<file path="src/rtl/xor_stream_cipher_if.sv">
// Valid/ready word stream with an end-of-message marker.
// The master drives valid/data/last and the slave drives ready.
interface xor_stream_cipher_if #(
    parameter int DATA_W = 16
) ();
    logic              valid;
    logic              ready;
    logic [DATA_W-1:0] data;
    logic              last;

    modport master (output valid, output data, output last, input ready);
    modport slave  (input valid, input data, input last, output ready);
endinterface

</file>
<file path="src/rtl/xor_stream_cipher.sv">
// Streaming XOR cipher: a rotating key table schedule with optional ciphertext chaining,
// and one output register with pass-through backpressure.
module xor_stream_cipher #(
    parameter int                DATA_W    = 16,
    parameter int                KEY_DEPTH = 4,
    parameter logic [DATA_W-1:0] IV        = {DATA_W{1'b0}},
    localparam int               AW        = $clog2(KEY_DEPTH)
) (
    input  logic                 clk,
    input  logic                 rst,
    input  logic                 key_wr_en,
    input  logic [AW-1:0]        key_wr_addr,
    input  logic [DATA_W-1:0]    key_wr_data,
    input  logic                 start,
    input  logic                 mode_chain,
    input  logic                 decrypt,
    xor_stream_cipher_if.slave   in_bus,
    xor_stream_cipher_if.master  out_bus,
    output logic                 busy,
    output logic [15:0]          word_count
);

    typedef enum logic [1:0] {
        ST_IDLE  = 2'd0,
        ST_RUN   = 2'd1,
        ST_DRAIN = 2'd2
    } state_t;

    localparam logic [AW-1:0] IDX_ONE = AW'(1'b1);

    state_t            state_r;
    state_t            state_s;
    logic [DATA_W-1:0] key_r [KEY_DEPTH];
    logic [AW-1:0]     idx_r;
    logic [DATA_W-1:0] chain_r;
    logic              chain_en_r;
    logic              decrypt_r;
    logic              out_valid_r;
    logic              out_last_r;
    logic [DATA_W-1:0] out_data_r;
    logic              busy_r;
    logic [15:0]       word_count_r;

    logic              start_s;
    logic              in_ready_s;
    logic              accept_s;
    logic              consume_s;
    logic [DATA_W-1:0] cipher_s;

    // Handshake strobes and the cipher datapath for the word currently offered
    always_comb begin
        start_s    = 1'b0;
        in_ready_s = 1'b0;
        if (state_r == ST_IDLE) begin
            start_s = start;
        end else begin
            start_s = 1'b0;
        end
        if (state_r == ST_RUN) begin
            in_ready_s = !out_valid_r || out_bus.ready;
        end else begin
            in_ready_s = 1'b0;
        end
        accept_s  = in_bus.valid && in_ready_s;
        consume_s = out_valid_r && out_bus.ready;
        if (chain_en_r) begin
            cipher_s = in_bus.data ^ key_r[idx_r] ^ chain_r;
        end else begin
            cipher_s = in_bus.data ^ key_r[idx_r];
        end
    end

    // Next-state logic for the message sequencer
    always_comb begin
        state_s = state_r;
        case (state_r)
            ST_IDLE: begin
                if (start) state_s = ST_RUN;
                else       state_s = ST_IDLE;
            end
            ST_RUN: begin
                if (accept_s && in_bus.last) state_s = ST_DRAIN;
                else                         state_s = ST_RUN;
            end
            ST_DRAIN: begin
                if (consume_s && out_last_r) state_s = ST_IDLE;
                else                         state_s = ST_DRAIN;
            end
            default: state_s = ST_IDLE;
        endcase
    end

    // State register; busy is registered from the next state so it tracks the state exactly
    always_ff @(posedge clk) begin
        if (rst) begin
            state_r <= ST_IDLE;
            busy_r  <= 1'b0;
        end else begin
            state_r <= state_s;
            busy_r  <= (state_s != ST_IDLE);
        end
    end

    // Key table; a write alongside start lands before the first word can be accepted
    always_ff @(posedge clk) begin
        if (rst) begin
            for (int i = 0; i < KEY_DEPTH; i++) begin
                key_r[i] <= {DATA_W{1'b0}};
            end
        end else if (key_wr_en && (state_r == ST_IDLE)) begin
            key_r[key_wr_addr] <= key_wr_data;
        end
    end

    // Message context: key index, chain register, mode latches and word counter
    always_ff @(posedge clk) begin
        if (rst) begin
            idx_r        <= {AW{1'b0}};
            chain_r      <= IV;
            chain_en_r   <= 1'b0;
            decrypt_r    <= 1'b0;
            word_count_r <= 16'h0000;
        end else if (start_s) begin
            idx_r        <= {AW{1'b0}};
            chain_r      <= IV;
            chain_en_r   <= mode_chain;
            decrypt_r    <= decrypt;
            word_count_r <= 16'h0000;
        end else if (accept_s) begin
            idx_r <= idx_r + IDX_ONE;
            if (word_count_r != 16'hFFFF) begin
                word_count_r <= word_count_r + 16'd1;
            end
            // Decrypt chains on the received ciphertext so both directions share one chain value
            if (chain_en_r) begin
                chain_r <= decrypt_r ? in_bus.data : cipher_s;
            end
        end
    end

    // Output register: refilled on accept, emptied on consume when nothing new arrives
    always_ff @(posedge clk) begin
        if (rst) begin
            out_valid_r <= 1'b0;
            out_last_r  <= 1'b0;
            out_data_r  <= {DATA_W{1'b0}};
        end else if (accept_s) begin
            out_valid_r <= 1'b1;
            out_last_r  <= in_bus.last;
            out_data_r  <= cipher_s;
        end else if (consume_s) begin
            out_valid_r <= 1'b0;
        end
    end

    assign in_bus.ready  = in_ready_s;
    assign out_bus.valid = out_valid_r;
    assign out_bus.data  = out_data_r;
    assign out_bus.last  = out_last_r;
    assign busy          = busy_r;
    assign word_count    = word_count_r;

endmodule

</file>
<file path="src/flat_wrapper.sv">
// flat-port wrapper written by rule: the top's interface ports become plain ports
module xor_stream_cipher_flat 
#(
    parameter int                DATA_W    = 16,
    parameter int                KEY_DEPTH = 4,
    parameter logic [DATA_W-1:0] IV        = {DATA_W{1'b0}},
    localparam int               AW        = $clog2(KEY_DEPTH)
)
  (clk, rst, key_wr_en, key_wr_addr, key_wr_data, start, mode_chain, decrypt, busy, word_count, in_bus_valid, in_bus_data, in_bus_last, in_bus_ready, out_bus_valid, out_bus_data, out_bus_last, out_bus_ready);
  xor_stream_cipher_if #(.DATA_W(DATA_W)) in_bus_i ();
  xor_stream_cipher_if #(.DATA_W(DATA_W)) out_bus_i ();
  input  logic clk;
  input  logic rst;
  input  logic key_wr_en;
  input  logic [AW-1:0] key_wr_addr;
  input  logic [DATA_W-1:0] key_wr_data;
  input  logic start;
  input  logic mode_chain;
  input  logic decrypt;
  output logic busy;
  output logic [15:0] word_count;
  input wire logic [$bits(in_bus_i.valid)-1:0] in_bus_valid;
  input wire logic [$bits(in_bus_i.data)-1:0] in_bus_data;
  input wire logic [$bits(in_bus_i.last)-1:0] in_bus_last;
  output wire logic [$bits(in_bus_i.ready)-1:0] in_bus_ready;
  output wire logic [$bits(out_bus_i.valid)-1:0] out_bus_valid;
  output wire logic [$bits(out_bus_i.data)-1:0] out_bus_data;
  output wire logic [$bits(out_bus_i.last)-1:0] out_bus_last;
  input wire logic [$bits(out_bus_i.ready)-1:0] out_bus_ready;
  assign in_bus_i.valid = in_bus_valid;
  assign in_bus_i.data = in_bus_data;
  assign in_bus_i.last = in_bus_last;
  assign in_bus_ready = in_bus_i.ready;
  assign out_bus_valid = out_bus_i.valid;
  assign out_bus_data = out_bus_i.data;
  assign out_bus_last = out_bus_i.last;
  assign out_bus_i.ready = out_bus_ready;
  xor_stream_cipher #(.DATA_W(DATA_W), .KEY_DEPTH(KEY_DEPTH), .IV(IV)) u_core (.clk(clk), .rst(rst), .key_wr_en(key_wr_en), .key_wr_addr(key_wr_addr), .key_wr_data(key_wr_data), .start(start), .mode_chain(mode_chain), .decrypt(decrypt), .in_bus(in_bus_i), .out_bus(out_bus_i), .busy(busy), .word_count(word_count));
endmodule
</file>
<file path="config.mk">
export PLATFORM = asap7
export DESIGN_NAME = xor_stream_cipher_flat
export DESIGN_NICKNAME = d
export VERILOG_FILES = /design/src/rtl/xor_stream_cipher_if.sv /design/src/rtl/xor_stream_cipher.sv /design/src/flat_wrapper.sv
export SDC_FILE = /design/constraint.sdc
export NUM_CORES = 1
export LEC_CHECK = 0
export ABC_CLOCK_PERIOD_IN_PS = 641
export BUFFER_PORTS_ARGS = -buffer_cell BUFx2_ASAP7_75t_R
export CAP_MARGIN = 20
export CORE_AREA = 3 3 17.2 17.4
export CORNER = TC
export CTS_CLUSTER_SIZE = 25
export DETAILED_ROUTE_END_ITERATION = 8
export DIE_AREA = 0 0 20.2 20.4
export HOLD_SLACK_MARGIN = 15.0
export PLACE_DENSITY = 0.72
export SLEW_MARGIN = 5
export SYNTH_ARGS = -nofsm -noshare
export SYNTH_HDL_FRONTEND = slang
export SYNTH_SLANG_ARGS = --single-unit
export TNS_END_PERCENT = 50
</file>
<file path="constraint.sdc">
# times in ps, capacitances in fF
create_clock -name clk -period 641 [get_ports clk]
set_input_delay 64.1 -clock clk [delete_from_list [all_inputs] [get_ports clk]]
set_output_delay 64.1 -clock clk [all_outputs]
set_load 3 [all_outputs]
</file>
==> results of run 1 <==
-- kinds of logic after synthesis --
kind of cell	synth area share, %
xor gates and xnor gates	7.29
AOI/OAI and AO/OA	28.2
and+or+nand+nor	15.8
DFF	40.3
buffers and inverters	8.41
-- flip-flops by register name, indices dropped and copies added, names as in the netlist, 2 cells and up, named ones only --
| signal | cells |
|---|---|
| u_core.key_r | 64 |
| u_core.chain_r | 16 |
| u_core.out_bus.data | 16 |
| u_core.word_count | 16 |
| u_core.idx_r | 2 |
| u_core.state_r | 2 |
-- worst max-delay path, cell delays in order (launching register included) --
cell and delay (ps):
DFFHQNx1 74, INVx1 19, OR4x1 86, NOR2x1 88
AND3x1 76, AO221x1 49
-- cells in the mapped netlist, types with 4 or more instances --
library cell  number  area [sq um]
NAND2x1           24          2.10
XNOR2x2           35          5.61
AND3x1             9         0.787
OR2x2              4         0.350
INVx1             79          3.46
NOR2x1            56          4.90
AND2x2            12          1.05
BUFx2             44          3.21
AO32x1            13          1.52
OA211x2           22          2.57
AO221x1           16          2.33
OR3x1              6         0.525
DFFHQNx1         123          35.9
BUFx3              6         0.525
OAI21x1           51          5.95
AND4x1            21          2.14
AO21x1            39          3.41
OA21x2            86          8.78
XNOR2x1            5         0.875
-- worst paths after layout --
check | startpoint | to | slack (ps) | cells after the start
worst max-delay path | u_core.state_r[1] | u_core.chain_r[0] | 227 | 5
worst min-delay path | in_bus_data[14] | u_core.chain_r[14] | 21 | 3
worst max register to register | u_core.state_r[1] | u_core.chain_r[0] | 227 | 5
worst min register to register | u_core.word_count[15] | u_core.word_count[15] | 59 | 1
-- power groups by stage --
stage	Sequential, uW	Combinational, uW	Clock [uW]
global route	252	70.4	290
floorplan	255	53.8	0
global placement	258	64.2	0
CTS	252	67.2	281
finish	251	66.8	280
detailed placement	258	64.9	0
-- through the flow --
step                      worst slack [ps]  power (uW)
final                                  227         598
after global routing                   212         612
after global placement                 218         322
after floorplan                        361         309
after detailed placement               212         323
after CTS                              228         600
-- final cells by class --
| cell class | instances | area share [%] |
|---|---|---|
| clock buffer | 29 | 5.77 |
| tap | 104 | 2.98 |
| sequential | 123 | 35.3 |
| clock inverter | 1 | 0.0717 |
| timing repair buffer | 105 | 7.63 |
| inverter | 79 | 3.40 |
| multi-input combinational | 421 | 44.9 |
-- routing by layer --
metal / up-vias / GRT usage [%]
M3: 356 / 10.5
M5: 0 / 2.16
M2: 3310 / 12.2
M4: 65 / 2.48
M6: 0 / 0
M7: - / 0
M1: 2440 / -
-- timing repair --
item / 4_1_cts / 5_1_grt
hold buffers: 19 / 1
hold endpoints to repair: 64 / 1
gates resized for setup: 0 / 0
==> results.cfg, run 1 <==
[routing]
drtIter0Drc = 189
via_per_inst = 7.16
dr.pass1.iters = 4
wl_m3_microns = 874
routed.top_layer = M5
drc = 0
wl_m2_microns = 718
m4_length_microns = 208
via_count = 6171
wl_per_cell_microns = 2.21
ant_nets = 0
wirelength_mm = 1.90

[power_and_ir_drop]
p_int_uw = 464
p_sw_share_pct = 22.4
p_per_area_nw_per_um2 = 5880
p_sw_uw = 134
leakagePower_uw = 0.0967
clockPowerShare_pct = 46.8
power.share.sequential_pct = 42.0
combPwrFrac_pct = 11.2
ir_worst_vdd_mv = 1.83

[synth]
synthCells = 675
yosysWarnings = 1
synth.yosys.seq_area_share_pct = 40.3
syn_area_sq_um = 89.0
yosysUniqueCellTypes = 33
synth_seq_cells = 123
synth.avg_cell_area_sq_um = 0.132
synth_nets = 718
synthArstFlopShare_pct = 0
synthFlopType = DFFHQNx1

[floorplan]
die_area_sq_um = 412
fp-row-count = 52
die_h_microns = 20.4
initial_core_util_pct = 44.8
io_pins = 79
core_area_sq_um = 199
die_w_microns = 20.2

[final_layout]
final_cell_area_sq_um = 102
diodes = 0
nets = 790
layout_common_cells = 122 x DFFHQNx1, 101 x BUFx2, 86 x OA21x2
seq_area_sq_um = 35.9
instances_no_fill = 862
n_fill_cell = 962
area_delta_synth_final_pct = 14.3
final_core_util_pct = 51.2
multiInputGateArea_sq_um = 45.6
layout_commonest_cell = DFFHQNx1
layout-drive-gt1-share_pct = 39.8

[setup_path]
crit_fanout = 20
worst-endpoint-required_ps = 709
crit_arrival_ps = 483
critPathCaptureType = register
worstSetupPathType = register to register
start_kind = register

[sta]
grt_setup_unrepaired = false
fin_skew_ps = 5.88
slew_headroom_pct = 18.5
timing.final.crit_share_pct = 64.7
fmax_mhz = 2410
slew_viol_final = 0
tightest_slew_ps = 261
hold_ws_ps = 20.6
hold_viol = 0
setup_violations = 0
timing.setup.tns_ps = 0
period_minus_slack_ps = 414

[placed_design]
hpwl_mm = 1.38
port-buffer-count = 78
postPlaceCellArea_sq_um = 94.3
dp_cells = 812
gp_congestion = 0.531

[grt]
grt-ovfl-total = 0
first_global_vias = 5759
grt_start_max_net_pins = 50
grt_usage_pct = 5.59
grt_pass1_wl_mm = 2.95

[clock_tree]
cts.clk_slew.worst_paths_ps = 14
cts_root_buf = BUFx4
cts_max_level = 4
cts_max_path_buffers = 2
cts_buffers = 17
cts_setup_buffers = 0
cts_tree = done
cts.sinks = 123
clock_latency_ps = 84

[outcome]
status = finished clean

[run]
drv_cap = 0

[worst_hold_path]
hold_path_class = primary input to register
No activity file was read; power rests on OpenSTA's default activity.
==> inputs of run 2 (changes only) <==
--- a/config.mk
+++ b/config.mk
@@ -5,7 +5,7 @@
 export SDC_FILE = /design/constraint.sdc
 export NUM_CORES = 1
 export LEC_CHECK = 0
-export ABC_CLOCK_PERIOD_IN_PS = 641
+export ABC_CLOCK_PERIOD_IN_PS = 370
 export BUFFER_PORTS_ARGS = -buffer_cell BUFx2_ASAP7_75t_R
 export CAP_MARGIN = 20
 export CORE_AREA = 3 3 17.2 17.4
@@ -14,7 +14,7 @@
 export DETAILED_ROUTE_END_ITERATION = 8
 export DIE_AREA = 0 0 20.2 20.4
 export HOLD_SLACK_MARGIN = 15.0
-export PLACE_DENSITY = 0.72
+export PLACE_DENSITY = 0.75
 export SLEW_MARGIN = 5
 export SYNTH_ARGS = -nofsm -noshare
 export SYNTH_HDL_FRONTEND = slang
==> constraint.sdc (replaced) <==
# times in ps, capacitances in fF
create_clock -name clk -period 370 [get_ports clk]
set_input_delay 37 -clock clk [delete_from_list [all_inputs] [get_ports clk]]
set_output_delay 37 -clock clk [all_outputs]
set_load 3 [all_outputs]
==> run 2 against run 1 <==
Compared with the run above: critical path depth is 2 higher; global-route usage hardly changed; count of clock-buffer cells in the layout is 3 lower; sequential power is 72% higher; design area is 7.1% higher; core utilization is 3.6 points higher; clock power is 63% higher; non-clock buffer count is 99 higher; register-to-register slack worse by 160 ps; power is 71% higher; sequential share of layout area is 2.3 points lower; sequential cell count stayed put.
==> results.cfg, run 2 (same netlist as run 1, synthesis figures left out) <==
[floorplan]
fp-row-count = 52
core_area_sq_um = 199
die_w_microns = 20.2
initial_core_util_pct = 44.8
die_h_microns = 20.4
io_pins = 79
die_area_sq_um = 412

[sta]
slew_headroom_pct = 42.3
period_minus_slack_ps = 303
timing.final.crit_share_pct = 81.8
tightest_slew_ps = 185
hold_viol = 0
timing.setup.tns_ps = 0
grt_setup_unrepaired = false
fin_skew_ps = 4.87
slew_viol_final = 0
setup_violations = 0
hold_ws_ps = 22.9
fmax_mhz = 3300

[worst_hold_path]
worst_hold_path.num_cells = 4
hold_path_class = primary input to register
min_from = mode_chain
hold_path_end = u_core.chain_en_r

[final_layout]
area_delta_synth_final_pct = 22.4
layout-drive-gt1-share_pct = 46.9
layout_commonest_cell = BUFx2
layout_common_cells = 187 x BUFx2, 122 x DFFHQNx1, 86 x OA21x2
nets = 889
final_cell_area_sq_um = 109
largest_register_ffs = 64
diodes = 0
final_core_util_pct = 54.8
largest_register = u_core.key_r

[setup_path]
start_kind = register
crit_arrival_ps = 371
critPathCaptureType = register
slowest_stage = DFFHQNx1
worst-endpoint-required_ps = 439
crit_fanout = 14
cp_cell_sequence = OR2x2, AND4x1, BUFx3, NAND2x1, BUFx2, AND4x1, BUFx2
r2r-start = u_core.out_bus.valid
rr_worst_depth = 7
worstSetupPathType = register to register
crit_path_max_incr_delay_ps = 64
regToRegEndpoint = u_core.state_r[0]
ff2ff_setup_slack_ps = 67

[clock_tree]
cts.sinks = 123
cts_max_level = 4
clock_latency_ps = 83
cts_buffers = 17
cts_root_buf = BUFx4
cts.clk_slew.worst_paths_ps = 15
cts_max_path_buffers = 2
cts_tree = done

[power_and_ir_drop]
power.share.sequential_pct = 42.1
p_sw_share_pct = 24.2
total_power_uw = 1020
ir_worst_vdd_mv = 3.00
p_int_uw = 776
clockPowerShare_pct = 44.6
p_per_area_nw_per_um2 = 9410
leakagePower_uw = 0.105
combPwrFrac_pct = 13.3
p_sw_uw = 248

[grt]
grt_usage_pct = 5.58
grt_pass1_wl_mm = 2.95
grt-ovfl-total = 0
grt_start_max_net_pins = 65
first_global_vias = 5934

[placed_design]
gp_congestion = 0.525
hpwl_mm = 1.33
postPlaceCellArea_sq_um = 95.5
port-buffer-count = 78

[routing]
drtIter0Drc = 133
drc = 0
via_count = 6587
via_per_inst = 6.84
wirelength_mm = 1.91
ant_nets = 0
dr.pass1.iters = 4
wl_per_cell_microns = 1.98

[outcome]
status = finished clean

[run]
drv_cap = 0
==> run 2: routing by layer <==
| layer | GRT usage, % | vias up | part of all wire, % | wire length (microns) |
|---|---|---|---|---|
| M7 | 0 | - | 0 | 0 |
| M6 | 0 | 0 | 0 | 0 |
| M5 | 1.90 | 2 | 4.6 | 88 |
| M4 | 2.62 | 62 | 11 | 211 |
| M3 | 10.5 | 351 | 45 | 863 |
| M2 | 12.3 | 3533 | 39 | 744 |
| M1 | - | 2639 | - | - |
==> run 2: stage by stage <==
stage	instances	setup WS, ps
global placement	824	68.6
finish	963	67.3
global route	963	58.6
detailed placement	824	66.0
CTS	962	70.4
floorplan	675	90.5
==> run 2: power by group through the flow <==
stage               Sequential (uW)  Clock [uW]  Combinational, uW
global placement                443           0                118
global route                    431         472                143
finish                          431         457                137
detailed placement              443           0                119
CTS                             431         459                137
floorplan                       442           0               93.1
==> run 2: critical path: cells and delay by family (launching register included) <==
| kind | cells | cell delay (ps) |
|---|---|---|
| flip-flops | 1 | 64 |
| AND/OR/NAND/NOR | 4 | 134 |
| buffers and inverters | 3 | 88 |
==> run 2: area by class of cell <==
type / count / area (sq um)
Clock buffer: 26 / 5.06
Clock inverter: 6 / 0.525
Fill cell: 1009 / 89.8
Inverter: 79 / 3.46
Multi-Input combinational cell: 421 / 45.6
Sequential cell: 123 / 35.9
Tap cell: 104 / 3.03
Timing Repair Buffer: 204 / 15.3
==> run 2: timing repair <==
action                                 CTS  global route
hold buffers                           106             1
endpoints found under the hold margin   86             1
setup buffers                            0             0
gates resized for setup                  0             0
==> run 2: worst max-delay path by stage <==
stage	cells after the start	slack, ps	start	to
2_1_floorplan	7	90	u_core.state_r[1]	u_core.chain_r[10]
4_1_cts	5	70	u_core.word_count[1]	u_core.word_count[1]
6_report	7	67	u_core.out_bus.valid	u_core.state_r[0]
5_1_grt	7	59	u_core.out_bus.valid	u_core.state_r[0]
3_5_place_dp	5	66	u_core.word_count[1]	u_core.word_count[1]
3_3_place_gp	5	69	u_core.word_count[1]	u_core.word_count[1]
